**src/rtl/lsu.sv**
```systemverilog
// rtl/lsu.sv - load/store unit between a core request port and a single-cycle-latency word dmem
// Sub-word stores use read-modify-write when EN_RMW=1; otherwise they complete as errors.
module lsu #(
  parameter bit EN_RMW = 1'b1
) (
  input  logic        clk,
  input  logic        reset,
  input  logic        req_valid,
  output logic        req_ready,
  input  logic        req_we,
  input  logic [1:0]  req_size,
  input  logic        req_unsigned,
  input  logic [31:0] req_addr,
  input  logic [31:0] req_wdata,
  output logic        resp_valid,
  output logic [31:0] resp_rdata,
  output logic        resp_err,
  output logic        dmem_enable,
  output logic        dmem_WR,
  output logic [31:0] dmem_addr,
  output logic [31:0] dmem_wdata,
  input  logic [31:0] dmem_rdata
);

  typedef enum logic [2:0] {S_IDLE, S_RD, S_CAP, S_WR, S_RESP} state_t;

  state_t      state_q, state_d;
  logic        we_q, we_d;
  logic [1:0]  size_q, size_d;
  logic        uns_q, uns_d;
  logic [31:0] addr_q, addr_d;
  logic [31:0] wdata_q, wdata_d;
  logic        err_q, err_d;
  logic [31:0] merge_q, merge_d;
  logic [31:0] rdata_q, rdata_d;

  logic        req_err;
  logic [4:0]  byte_sh;
  logic [4:0]  half_sh;
  logic [7:0]  rd_byte;
  logic [15:0] rd_half;
  logic [31:0] load_data;
  logic [31:0] lane_mask;
  logic [31:0] lane_data;
  logic [31:0] merged;

  always_ff @(posedge clk or posedge reset) begin
    if (reset) begin
      state_q <= S_IDLE;
      we_q    <= 1'b0;
      size_q  <= 2'b00;
      uns_q   <= 1'b0;
      addr_q  <= 32'h0;
      wdata_q <= 32'h0;
      err_q   <= 1'b0;
      merge_q <= 32'h0;
      rdata_q <= 32'h0;
    end else begin
      state_q <= state_d;
      we_q    <= we_d;
      size_q  <= size_d;
      uns_q   <= uns_d;
      addr_q  <= addr_d;
      wdata_q <= wdata_d;
      err_q   <= err_d;
      merge_q <= merge_d;
      rdata_q <= rdata_d;
    end
  end

  // Misaligned, illegal size, or a sub-word store with no RMW path.
  always_comb begin
    req_err = (req_size == 2'b11)
           || (req_size == 2'b01 && req_addr[0])
           || (req_size == 2'b10 && req_addr[1:0] != 2'b00)
           || (req_we && req_size[1] == 1'b0 && !EN_RMW);
  end

  always_comb begin
    byte_sh   = {addr_q[1:0], 3'b000};
    half_sh   = {addr_q[1], 4'b0000};
    rd_byte   = 8'(dmem_rdata >> byte_sh);
    rd_half   = 16'(dmem_rdata >> half_sh);
    case (size_q)
      2'b00:   load_data = {{24{rd_byte[7] & ~uns_q}}, rd_byte};
      2'b01:   load_data = {{16{rd_half[15] & ~uns_q}}, rd_half};
      default: load_data = dmem_rdata;
    endcase
    if (size_q == 2'b00) begin
      lane_mask = 32'h0000_00ff << byte_sh;
      lane_data = {24'h0, wdata_q[7:0]} << byte_sh;
    end else begin
      lane_mask = 32'h0000_ffff << half_sh;
      lane_data = {16'h0, wdata_q[15:0]} << half_sh;
    end
    merged = (dmem_rdata & ~lane_mask) | (lane_data & lane_mask);
  end

  always_comb begin
    state_d = state_q;
    we_d    = we_q;
    size_d  = size_q;
    uns_d   = uns_q;
    addr_d  = addr_q;
    wdata_d = wdata_q;
    err_d   = err_q;
    merge_d = merge_q;
    rdata_d = rdata_q;
    case (state_q)
      S_IDLE: begin
        if (req_valid) begin
          we_d    = req_we;
          size_d  = req_size;
          uns_d   = req_unsigned;
          addr_d  = req_addr;
          wdata_d = req_wdata;
          err_d   = req_err;
          merge_d = req_wdata;
          if (req_err) begin
            rdata_d = 32'h0;
            state_d = S_RESP;
          end else if (req_we && req_size == 2'b10) begin
            state_d = S_WR;
          end else begin
            state_d = S_RD;
          end
        end
      end
      S_RD:  state_d = S_CAP;
      S_CAP: begin
        if (we_q) begin
          merge_d = merged;
          state_d = S_WR;
        end else begin
          rdata_d = load_data;
          state_d = S_RESP;
        end
      end
      S_WR: begin
        rdata_d = 32'h0;
        state_d = S_RESP;
      end
      S_RESP:  state_d = S_IDLE;
      default: state_d = S_IDLE;
    endcase
  end

  // Outputs depend on state only, so reset drops dmem_enable without waiting for a clock.
  always_comb begin
    req_ready   = (state_q == S_IDLE);
    resp_valid  = (state_q == S_RESP);
    resp_err    = (state_q == S_RESP) && err_q;
    resp_rdata  = rdata_q;
    dmem_enable = (state_q == S_RD) || (state_q == S_WR);
    dmem_WR     = (state_q == S_WR);
    dmem_addr   = dmem_enable ? {2'b00, addr_q[31:2]} : 32'h0;
    dmem_wdata  = dmem_WR ? merge_q : 32'h0;
  end

endmodule
```
**config.mk**
```make
export PLATFORM = ihp-sg13g2
export DESIGN_NAME = lsu
export DESIGN_NICKNAME = d
export VERILOG_FILES = /design/src/rtl/lsu.sv
export SDC_FILE = /design/constraint.sdc
export NUM_CORES = 1
export LEC_CHECK = 0
export BUFFER_PORTS_ARGS = -buffer_cell sg13g2_buf_2
export CORE_ASPECT_RATIO = 1.5
export CORE_UTILIZATION = 50
export CTS_CLUSTER_DIAMETER = 30
export DETAILED_ROUTE_END_ITERATION = 10
export GPL_ROUTABILITY_DRIVEN = 0
export PLACE_DENSITY = 0.77
export SYNTH_ARGS = -nofsm -noshare
export SYNTH_HDL_FRONTEND = slang
export SYNTH_SLANG_ARGS = --single-unit
```
**constraint.sdc**
```tcl
create_clock -name clk -period 2.9 [get_ports clk]
set_input_delay 0.29 -clock clk [delete_from_list [all_inputs] [get_ports clk]]
set_output_delay 0.29 -clock clk [all_outputs]
set_load 0.01 [all_outputs]
```
After elaboration in Yosys (flattened, before gate mapping)

Cells that the tools add are included.

Reductions and logical operators: 15
Add/subtract/negate cells: 0
Multiplexer cells: 17
Divide/modulo/power cells: 0
$mul: 0
Shift-type cells: 6
Eq/ne operators: 12
Bitwise logic cells: 7
Magnitude comparators: 0

Operator list:

| operator                                                             | count |
|---|---|
| 32-bit 2-to-1 mux                                                    | 8 |
| 32-bit one-hot mux with 2 select lines                               | 2 |
| 32-bit one-hot mux with 3 select lines                               | 1 |
| 32-bit AND                                                           | 2 |
| 32-bit NOT                                                           | 1 |
| 32-bit OR                                                            | 1 |
| 16-bit by 5-bit left shift with 32-bit output                        | 1 |
| 16-bit by 5-bit left shift with 32-bit output (first input constant) | 1 |
| 8-bit by 5-bit left shift with 32-bit output                         | 1 |
| 8-bit by 5-bit left shift with 32-bit output (first input constant)  | 1 |
| 32-bit by 5-bit >> shifter with 16-bit output                        | 1 |
| 32-bit by 5-bit >> shifter with 8-bit output                         | 1 |
| 30-bit 2-to-1 mux                                                    | 1 |
| 3-bit one-hot mux with 4 select lines                                | 1 |
| 3-bit 2-to-1 mux                                                     | 3 |
| 3-bit by 2-bit == test with 1-bit output (second input constant)     | 2 |
| 2-bit != test (second input constant)                                | 3 |
| 2-bit by 1-bit == test with 1-bit output (second input constant)     | 2 |
| 2-bit == test (second input constant)                                | 2 |
| 1-bit logical AND                                                    | 4 |
| 4-bit AND reduction                                                  | 1 |
| 2-bit nonzero test                                                   | 2 |
| 3-bit by 1-bit == test with 1-bit output (second input constant)     | 1 |
| 3-bit == test (second input constant)                                | 1 |
| 10 further kinds                                                     | 13 |

Flip-flop bits (word level): 120
Latch bits: 0
Output and inout port bits: 101
Word-level logic and storage cells: 66
Memory bits (read-only): 0
Input port bits: 103
Memories: 0
RAM bits: 0

Depth between registers and ports, before layout

Gate-level depths: netlist (run 1).

Depth after elaboration: 7
Gate-level depth with buffers: 8
Depth with buffers taken out: 5

Worst setup path before layout (run 1)

OpenSTA, ideal clock, no wires.

Kind: reg-to-output
Start: register state_q[0]
End: output port dmem_wdata[22]
Required time: 2.610 ns
Arrival time: 0.829 ns
Stages on the path, launching flop included: 8
Setup slack: 1.781 ns
Path buffers: 4
Cell sequence: dfrbpq_1 -> buf_4 -> nor2b_1 -> buf_2 -> and2_1 -> buf_2 -> buf_2 -> and2_1

Longest elaborated chain between the ends: 2

RTL lines:

| what                                     | RTL line | RTL |
|---|---|---|
| start: declaration                       | 27       | `state_t state_q, state_d;` |
| start signal: assignment                 | 59       | `state_q <= state_d;` |
| 3-bit by 2-bit == test with 1-bit output | 155      | `dmem_WR = (state_q == S_WR);` |
| via dmem_WR                              | 19       | `output logic dmem_WR,` |
| 32-bit 2-to-1 mux                        | 157      | `dmem_wdata = dmem_WR ? merge_q : 32'h0;` |
| end: declaration                         | 21       | `output logic [31:0] dmem_wdata,` |

The timed path passes the listed nets, and every way through them passes these cells.

Worst setup path in the final report (run 1)

Start: register state_q[0]
End: output port dmem_wdata[5]

Longest elaborated chain between the ends: 2

RTL lines:

| what                                     | RTL line |
|---|---|
| 3-bit by 2-bit == test with 1-bit output | 155 |
| 32-bit 2-to-1 mux                        | 157 |

Every way passes these cells.

==> load_flow_metrics.sql, run 1 <==
INSERT INTO impl_metrics (metric_group, metric, value, unit) VALUES
('timing', 'fin_crit_sh', '0.728', ''),
('clocking', 'clock_latency', '0.37', 'ns'),
('run_status', 'violations', 'fanout limit', ''),
('timing', 'final_total_negative_setup_slack', '0', 'ns'),
('timing', 'timing.clock.skew', '0.0126', 'ns'),
('timing', 'relSlewSlack', '0.767', ''),
('clocking', 'ctsHtreeMaxLevel', '5', ''),
('synthesis', 'synth_largest_area_cell', 'dfrbpq_1', ''),
('placed_design', 'hpwl', '26400', 'um'),
('synthesis', 'top_reg_cell_synth', 'dfrbpq_1', ''),
('power_and_ir_drop', 'report.power.total', '8.34', 'mW'),
('floorplan', 'ioPinCount', '204', ''),
('route', 'drt_first_pass_iters', '5', ''),
('floorplan', 'well_tap_count', '0', ''),
('synthesis', 'synthXorXnorAreaFrac', '0', ''),
('clocking', 'cts_tree', 'done', ''),
('run_status', 'status', 'finished, violations left', ''),
('floorplan', 'die_area', '38200', 'sq um'),
('critical_path', 'end_kind', 'primary output', ''),
('timing', 'setup-violations-final', '0', ''),
('synthesis', 'synth_area', '12800', 'sq um'),
('timing', 'layout_min_cycle_time', '2.11', 'ns'),
('timing', 'fin_hold_ws', '0.0955', 'ns'),
('layout', 'instances_no_fill', '1075', ''),
('timing', 'slew_viol_final', '0', ''),
('route', 'routed_wirelength', '32900', 'um'),
('layout', 'post_route_cell_area', '16000', 'sq um'),
('clocking', 'cts.repair.resized', '0', ''),
('synthesis', 'synth.yosys.warnings', '1', ''),
('floorplan', 'die_w', '166', 'um'),
('placed_design', 'port_buffers', '201', ''),
('route', 'route.detailed.drc', '0', ''),
('route', 'total_via_count_in_the_routed_design', '6811', ''),
('clocking', 'clock_sinks', '120', ''),
('synthesis', 'ys_seq_elements', '120', ''),
('critical_path', 'criticalPathCategory', 'register to primary output', ''),
('synthesis', 'synth.yosys.seq_area_share', '0.460', ''),
('global_routing', 'grt_use_total', '0.113', ''),
('clocking', 'numCtsBuffers', '49', ''),
('clocking', 'cts_hold_repair.buffers', '0', ''),
('critical_path', 'worst-endpoint-arrival', '1.82', 'ns'),
('synthesis', 'yosys.cell_types.count', '32', ''),
('layout', 'antenna_cells_inserted', '0', ''),
('route', 'route.detailed.vias_per_inst', '6.34', ''),
('placed_design', 'placed_area', '14400', 'sq um'),
('global_routing', 'grt_first_pass_wirelength', '48700', 'um'),
('floorplan', 'start_util', '0.509', ''),
('power_and_ir_drop', 'power.ir.vdd_worst', '10.9', 'mV'),
('layout', 'drive_gt1_frac', '0.240', ''),
('synthesis', 'synth_top_area_share', '0.460', ''),
('global_routing', 'globalRouteOverflowTotal', '0', ''),
('floorplan', 'placementRows', '51', ''),
('clocking', 'clockBufferDepth', '3', ''),
('global_routing', 'pin_count_of_the_biggest_net_entering_global_routing', '17', ''),
('layout', 'nNetsFinal', '1172', ''),
('placed_design', 'total_placed_cells_including_tap_cells', '1018', ''),
('floorplan', 'fp.dieH', '231', 'um'),
('route', 'drtIter0Drc', '589', ''),
('timing', 'timing_worst_slew_pin_value', '0.585', 'ns'),
('critical_path', 'crit_fanout', '8', ''),
('synthesis', 'synth_simple_gate_area_frac', '0.220', ''),
('timing', 'fmax_achieved', '474', 'MHz'),
('clocking', 'cts_root_buf', 'buf_8', ''),
('synthesis', 'synth_compound_gate_area_share', '0.134', ''),
('power_and_ir_drop', 'power-per-cell-area', '521', 'nW/um^2'),
('layout', 'area.sequential', '5880', 'sq um'),
('route', 'final_antenna_net_count', '0', ''),
('timing', 'rsz0062_at_grt', 'false', ''),
('critical_path', 'required_time_of_the_critical_path', '2.61', 'ns'),
('timing', 'drv_fanout', '1', ''),
('synthesis', 'synth_area_leaders', 'dfrbpq_1, mux2_1, o21ai_1', '');
==> cells by family (layout without fill, tap and decap cells) <==
group	count (synthesis)	in the layout
AOI/OAI and AO/OA	171	171
buffers and inverters	126	405
DFF	120	120
muxes	67	67
other	1	2
and+or+nand+nor	310	310
==> Yosys cell counts, types with 6 or more instances <==
master    number
buf_8          6
buf_1         20
nor3_1        17
or3_1          6
buf_4         23
buf_2         27
nand2_1       60
nor2_1        21
a221oi_1      16
nand4_1        9
a21oi_1       20
a22oi_1       16
mux2_1        67
nand3_1       54
inv_1         49
dfrbpq_1     120
nor2b_1       21
and4_1         9
nand3b_1      10
nand2b_1      20
o21ai_1      107
or2_1          7
and2_1        66
a21o_1        11
==> per-layer routing <==
layer   part of all wire  vias up  GRT usage  routed length, um
Metal1                 -     3382          -                  -
Metal2              0.52     3190      0.294              17100
Metal3              0.43      237      0.168              14300
Metal4             0.048        2   0.000914               1570
Metal5           0.00030        -          0                 10
==> worst paths after layout <==
kind	start	endpoint	slack [ns]	cells after the start
max in group asynchronous	reset	resp_rdata[28]$_DFFE_PP0P_	1.87	5
max reg2reg	state_q[1]$_DFFE_PP0P_	resp_rdata[2]$_DFFE_PP0P_	1.30	7
min reg2reg	merge_q[9]$_DFFE_PP0P_	merge_q[9]$_DFFE_PP0P_	0.29	2
max	state_q[0]$_DFFE_PP0P_	dmem_wdata[5]	0.79	7
min in group asynchronous	reset	addr_q[7]$_DFFE_PP0P_	0.24	2
min	req_unsigned	uns_q$_DFFE_PP0P_	0.1	3
==> where the power goes <==
part           total [mW]  internal [mW]  switching, mW
Combinational        2.55           1.12           1.43
Sequential           3.50           3.22          0.277
Clock                2.29           1.64          0.650
==> area by class of cell <==
class | count | share of cell area
clock inverters | 8 | 0.00272
flip-flops and latches | 120 | 0.368
clock buffers | 49 | 0.0941
inverters | 50 | 0.0174
multi-input cells | 548 | 0.359
tie cells | 2 | 0.000908
repair buffers | 298 | 0.158
==> registers in the layout, summed over array words and instances (netlist names), 2 cells and up <==
register and count:
size_q 2, merge_q 32, addr_q 32, wdata_q 16
state_q 3, resp_rdata 32
==> worst max-delay path: stages (launching register included) <==
cell and delay [ns]:
dfrbpq_1 0.24, nor2b_1 0.29, and2_1 0.23, buf_1 0.16
buf_1 0.16, buf_1 0.17, and2_1 0.12, buf_2 0.08
(Power assumes the default switching activity.)
==> run 2: changes to the inputs <==
==> constraint.sdc (replaced) <==
create_clock -name clk -period 2 [get_ports clk]
set_input_delay 0.2 -clock clk [delete_from_list [all_inputs] [get_ports clk]]
set_output_delay 0.2 -clock clk [all_outputs]
set_load 0.01 [all_outputs]
==> load_flow_metrics.sql, run 2 (same netlist as run 1, synthesis figures left out) <==
INSERT INTO impl_metrics (metric_group, metric, value, unit) VALUES
('critical_path', 'criticalPathCategory', 'register to primary output', ''),
('route', 'route.detailed.vias_per_inst', '6.34', ''),
('timing', 'timing.clock.skew', '0.0135', 'ns'),
('clocking', 'ctsHtreeMaxLevel', '5', ''),
('clocking', 'number_of_post_cts_setup_repair_buffers', '0', ''),
('timing', 'final_total_negative_setup_slack', '0', 'ns'),
('layout', 'drive_gt1_frac', '0.244', ''),
('layout', 'layout_commonest_cell', 'buf_2', ''),
('route', 'wirelength_metal2', '17400', 'um'),
('layout', 'antenna_cells_inserted', '0', ''),
('power_and_ir_drop', 'power-per-cell-area', '749', 'nW/um^2'),
('clocking', 'clock_latency', '0.37', 'ns'),
('layout', 'most-common-layout-cells', 'buf_2, dfrbpq_1, o21ai_1', ''),
('layout', 'instances_no_fill', '1095', ''),
('placed_design', 'hpwl', '26400', 'um'),
('job', 'max_cap_viol_count', '0', ''),
('global_routing', 'vias_in_the_first_global_route', '6789', ''),
('route', 'route.detailed.drc', '0', ''),
('floorplan', 'core_region_area', '25100', 'sq um'),
('critical_path', 'critical_path.startpoint_type', 'register', ''),
('timing', 'relSlewSlack', '0.758', ''),
('critical_path', 'setup.reg_to_reg.worst_slack', '0.52', 'ns'),
('floorplan', 'placementRows', '51', ''),
('floorplan', 'fp.dieH', '231', 'um'),
('global_routing', 'pin_count_of_the_biggest_net_entering_global_routing', '17', ''),
('global_routing', 'grt_first_pass_wirelength', '49200', 'um'),
('clocking', 'clockBufferDepth', '3', ''),
('clocking', 'cts_root_buf', 'buf_8', ''),
('timing', 'timing_worst_slew_pin_value', '0.608', 'ns'),
('placed_design', 'total_placed_cells_including_tap_cells', '1027', ''),
('critical_path', 'required_time_of_the_critical_path', '1.80', 'ns'),
('clocking', 'cts_clk_pin_slew_worst_paths', '0.02', 'ns'),
('critical_path', 'end_kind', 'primary output', ''),
('run_status', 'status', 'finished, violations left', ''),
('power_and_ir_drop', 'power.ir.vdd_worst', '8.84', 'mV'),
('global_routing', 'grt_antenna_before_repair', '0', ''),
('route', 'drtIter0Drc', '519', ''),
('critical_path', 'worst_r2r_endpoint', 'resp_rdata[6]$_DFFE_PP0P_', ''),
('layout', 'multi_input_area', '5740', 'sq um'),
('timing', 'hold_viol', '0', ''),
('timing', 'fin_crit_sh', '0.873', ''),
('run_status', 'violations', 'fanout limit', ''),
('timing', 'rsz0062_at_grt', 'false', ''),
('global_routing', 'globalRouteOverflowTotal', '0', ''),
('route', 'metal3_wirelength', '14300', 'um'),
('route', 'total_via_count_in_the_routed_design', '6943', ''),
('route', 'routed_wirelength', '33600', 'um'),
('placed_design', 'port_buffers', '201', ''),
('worst_hold_path', 'whs_path_depth', '3', ''),
('floorplan', 'start_util', '0.509', ''),
('route', 'final_antenna_net_count', '0', ''),
('timing', 'fmax_achieved', '573', 'MHz'),
('worst_hold_path', 'hold-path-endpoint', 'wdata_q[8]$_DFFE_PP0P_', ''),
('clocking', 'cts.repair.resized', '0', ''),
('timing', 'setup-violations-final', '0', ''),
('floorplan', 'die_area', '38200', 'sq um'),
('clocking', 'cts_tree', 'done', ''),
('route', 'detailed_routed_wire_length_on_metal4', '1800', 'um'),
('layout', 'nNetsFinal', '1192', ''),
('timing', 'drv_fanout', '1', ''),
('clocking', 'clock_sinks', '120', ''),
('power_and_ir_drop', 'power_leakage', '680', 'nW'),
('layout', 'area.growth.synth_to_final', '27.4', '%'),
('route', 'drt-wirelength-per-cell', '30.7', 'um'),
('floorplan', 'die_w', '166', 'um'),
('floorplan', 'well_tap_count', '0', ''),
('timing', 'layout_min_cycle_time', '1.75', 'ns'),
('route', 'drt_first_pass_iters', '5', ''),
('worst_hold_path', 'min_path_type', 'primary input to register', ''),
('layout', 'fillerInstances', '1230', ''),
('clocking', 'numCtsBuffers', '49', ''),
('critical_path', 'worst-endpoint-arrival', '1.55', 'ns'),
('critical_path', 'crit_fanout', '8', ''),
('layout', 'finalCoreUtilization', '0.649', ''),
('critical_path', 'rr_startpoint', 'state_q[2]$_DFFE_PP0P_', ''),
('critical_path', 'timing.reg2reg.worst_path_depth', '7', ''),
('floorplan', 'ioPinCount', '204', ''),
('layout', 'area.sequential', '5880', 'sq um'),
('timing', 'slew_viol_final', '0', ''),
('worst_hold_path', 'min-delay-start', 'req_wdata[8]', ''),
('global_routing', 'grt_use_total', '0.115', '');
-- run 2: changes by cell type in the layout (fill, tap and decap cells not counted), sizes merged --
cell | before | now
buf | 347 | 356
dlygate4sd3 | 0 | 11
-- run 2: repair_timing --
item                                    4_1_cts  5_1_grt
endpoints found under the setup margin        0        0
hold buffers                                  2        9
hold endpoints to repair                      2        9
-- run 2: stage by stage --
stage | setup slack, ns | hold WS, ns | cell area [sq um] | power (mW)
floorplan | 0.540 | 0.262 | 12800 | 7.80
detailed placement | 0.584 | 0.277 | 14500 | 8.75
finish | 0.253 | 0.0138 | 16300 | 12.2
global placement | 0.589 | 0.274 | 14500 | 8.66
global route | 0.122 | 0.000779 | 16300 | 12.7
CTS | 0.241 | 0.0000963 | 16100 | 12.1
-- run 2: power breakdown --
group          internal (mW)  switching [mW]
registers               4.67           0.399
logic                   1.67            2.10
clock network           2.38           0.966
total                   8.72            3.47
-- run 2: final cells by class --
| type | instances | area share |
|---|---|---|
| multi-input cells | 548 | 0.353 |
| repair buffers | 318 | 0.173 |
| tie cells | 2 | 0.000892 |
| clock buffers | 49 | 0.0924 |
| flip-flops and latches | 120 | 0.361 |
| clock inverters | 8 | 0.00268 |
| inverters | 50 | 0.0172 |
-- run 2: critical path: stages, from the launching register on --
cell,delay [ns]
dfrbpq_1,0.22
nor2b_1,0.22
and2_1,0.16
buf_1,0.17
buf_1,0.19
and2_1,0.13
buf_2,0.09
-- run 2: worst max-delay path by stage --
stage                                start                         to  cells past startpoint
floorplan                            reset      addr_q[0]$_DFFE_PP0P_                      1
global placement    state_q[2]$_DFFE_PP0P_  resp_rdata[1]$_DFFE_PP0P_                      7
detailed placement  state_q[2]$_DFFE_PP0P_  resp_rdata[6]$_DFFE_PP0P_                      7
CTS                 state_q[0]$_DFFE_PP0P_             dmem_wdata[18]                      6
global route        state_q[0]$_DFFE_PP0P_              dmem_wdata[1]                      6
finish              state_q[0]$_DFFE_PP0P_              dmem_wdata[1]                      6
-- run 2: per-layer routing --
layer	GRT usage	part of all wire
Metal5	0	0.00033
Metal4	0.00583	0.054
Metal3	0.168	0.43
Metal2	0.297	0.52
==> run 3: changes to the inputs <==
--- a/config.mk
+++ b/config.mk
@@ -12,6 +12,7 @@
 export DETAILED_ROUTE_END_ITERATION = 10
 export GPL_ROUTABILITY_DRIVEN = 0
 export PLACE_DENSITY = 0.77
+export RECOVER_POWER = 50
 export SYNTH_ARGS = -nofsm -noshare
 export SYNTH_HDL_FRONTEND = slang
 export SYNTH_SLANG_ARGS = --single-unit
==> load_flow_metrics.sql, run 3 (same netlist as run 1, synthesis figures left out) <==
INSERT INTO impl_metrics (metric_group, metric, value, unit) VALUES
('worst_hold_path', 'min_path_type', 'primary input to register', ''),
('timing', 'slew_viol_final', '0', ''),
('route', 'final_antenna_net_count', '0', ''),
('global_routing', 'global_route.usage.metal4', '0.00583', ''),
('timing', 'drv_fanout', '1', ''),
('timing', 'hold_viol', '0', ''),
('timing', 'fin_crit_sh', '0.874', ''),
('floorplan', 'fp.dieH', '231', 'um'),
('placed_design', 'port_buffers', '201', ''),
('route', 'routed_wirelength', '33600', 'um'),
('timing', 'timing.clock.skew', '0.0142', 'ns'),
('timing', 'relSlewSlack', '0.758', ''),
('layout', 'layout_commonest_cell', 'buf_2', ''),
('timing', 'timing_worst_slew_pin_value', '0.606', 'ns'),
('clocking', 'number_of_post_cts_setup_repair_buffers', '0', ''),
('layout', 'fillerInstances', '1243', ''),
('layout', 'antenna_cells_inserted', '0', ''),
('timing', 'setup-violations-final', '0', ''),
('timing', 'final_total_negative_setup_slack', '0', 'ns'),
('floorplan', 'die_area', '38200', 'sq um'),
('critical_path', 'crit_fanout', '8', ''),
('global_routing', 'grtUsagemetal3', '0.168', ''),
('critical_path', 'criticalPathCategory', 'register to primary output', ''),
('floorplan', 'placementRows', '51', ''),
('timing', 'rsz0062_at_grt', 'false', ''),
('placed_design', 'hpwl', '26400', 'um'),
('route', 'metal3_wirelength', '14400', 'um'),
('clocking', 'cts_clk_pin_slew_worst_paths', '0.02', 'ns'),
('timing', 'fin_hold_ws', '0.0110', 'ns'),
('global_routing', 'grt_antenna_before_repair', '0', ''),
('clocking', 'ctsHtreeMaxLevel', '5', ''),
('power_and_ir_drop', 'power-per-cell-area', '750', 'nW/um^2'),
('global_routing', 'global_route.peak_usage_layer', 'Metal2', ''),
('critical_path', 'worst-endpoint-arrival', '1.55', 'ns'),
('run_status', 'status', 'finished, violations left', ''),
('timing', 'layout_min_cycle_time', '1.75', 'ns'),
('route', 'route.detailed.vias_per_inst', '6.32', ''),
('global_routing', 'pin_count_of_the_biggest_net_entering_global_routing', '17', ''),
('global_routing', 'globalRouteOverflowTotal', '0', ''),
('critical_path', 'end_kind', 'primary output', ''),
('route', 'route.detailed.drc', '0', ''),
('critical_path', 'required_time_of_the_critical_path', '1.80', 'ns'),
('layout', 'most-common-layout-cells', 'buf_2, buf_1, dfrbpq_1', ''),
('clocking', 'cts_root_buf', 'buf_8', ''),
('clocking', 'cts_tree', 'done', ''),
('route', 'drt_first_pass_iters', '4', ''),
('critical_path', 'critical_path.startpoint_type', 'register', ''),
('clocking', 'clockBufferDepth', '3', ''),
('job', 'max_cap_viol_count', '0', ''),
('clocking', 'clock_latency', '0.37', 'ns'),
('floorplan', 'ioPinCount', '204', ''),
('global_routing', 'vias_in_the_first_global_route', '6789', ''),
('global_routing', 'grt_first_pass_wirelength', '49200', 'um'),
('global_routing', 'grt_use_total', '0.115', ''),
('global_routing', 'gr-usage-metal2', '0.297', ''),
('floorplan', 'start_util', '0.509', ''),
('route', 'drtIter0Drc', '538', ''),
('floorplan', 'well_tap_count', '0', ''),
('floorplan', 'die_w', '166', 'um'),
('clocking', 'clock_sinks', '120', ''),
('route', 'detailed_routed_wire_length_on_metal4', '1570', 'um'),
('layout', 'drive_gt1_frac', '0.207', ''),
('route', 'total_via_count_in_the_routed_design', '6916', ''),
('run_status', 'violations', 'fanout limit', ''),
('floorplan', 'core_region_area', '25100', 'sq um'),
('power_and_ir_drop', 'power_leakage', '682', 'nW'),
('power_and_ir_drop', 'power.ir.vdd_worst', '8.88', 'mV'),
('layout', 'nNetsFinal', '1192', ''),
('route', 'drt-wirelength-per-cell', '30.6', 'um'),
('route', 'wirelength_metal2', '17600', 'um'),
('layout', 'area.growth.synth_to_final', '26.8', '%'),
('clocking', 'numCtsBuffers', '49', ''),
('timing', 'fmax_achieved', '572', 'MHz');
==> run 3: final timing paths <==
check / start / to / slack, ns / cells past startpoint
max: state_q[0]$_DFFE_PP0P_ / dmem_wdata[1] / 0.25 / 6
min: req_wdata[8] / wdata_q[8]$_DFFE_PP0P_ / 0.01 / 3
max reg2reg: state_q[2]$_DFFE_PP0P_ / resp_rdata[6]$_DFFE_PP0P_ / 0.50 / 7
min reg2reg: merge_q[15]$_DFFE_PP0P_ / merge_q[15]$_DFFE_PP0P_ / 0.29 / 2
max in group asynchronous: reset / merge_q[4]$_DFFE_PP0P_ / 1.07 / 5
min in group asynchronous: reset / wdata_q[13]$_DFFE_PP0P_ / 0.22 / 2
==> run 3: what timing repair did <==
item	CTS	global route
resized for setup	0	0
endpoints found under the hold margin	2	9
hold buffers	2	9
==> run 3: layout make-up <==
| class | count | area, sq um | area share |
|---|---|---|---|
| flip-flops and latches | 120 | 5880 | 0.363 |
| multi-input cells | 548 | 5740 | 0.355 |
| repair buffers | 318 | 2740 | 0.169 |
| clock buffers | 49 | 1500 | 0.0929 |
| inverters | 50 | 272 | 0.0168 |
| clock inverters | 8 | 43.5 | 0.00269 |
| tie cells | 2 | 14.5 | 0.000896 |
==> run 3: where the power goes <==
part           switching (mW)  total, mW  internal (mW)
Sequential              0.396       5.07           4.67
Combinational            2.10       3.73           1.63
Clock                   0.969       3.35           2.38
==> run 3: critical path, stage by stage (launching register included) <==
cell and delay [ns]:
dfrbpq_1 0.22, nor2b_1 0.22, and2_1 0.16, buf_1 0.17
buf_1 0.19, and2_1 0.13, buf_2 0.09
==> run 3: layer usage <==
metal | part of all wire | up-vias
Metal5 | 0 | -
Metal4 | 0.047 | 0
Metal3 | 0.43 | 232
Metal2 | 0.53 | 3252
Metal1 | - | 3432
==> run 3: stage by stage <==
step	instance area (sq um)	utilization	setup slack, ns	instances	power (mW)
after detailed placement	14500	0.580	0.584	1027	8.75
after floorplan	12800	-	0.540	796	7.80
after global placement	14500	0.580	0.589	1027	8.66
after CTS	16100	0.643	0.241	1086	12.1
final	16200	0.646	0.253	1095	12.1
after global routing	16200	0.646	0.122	1095	12.7
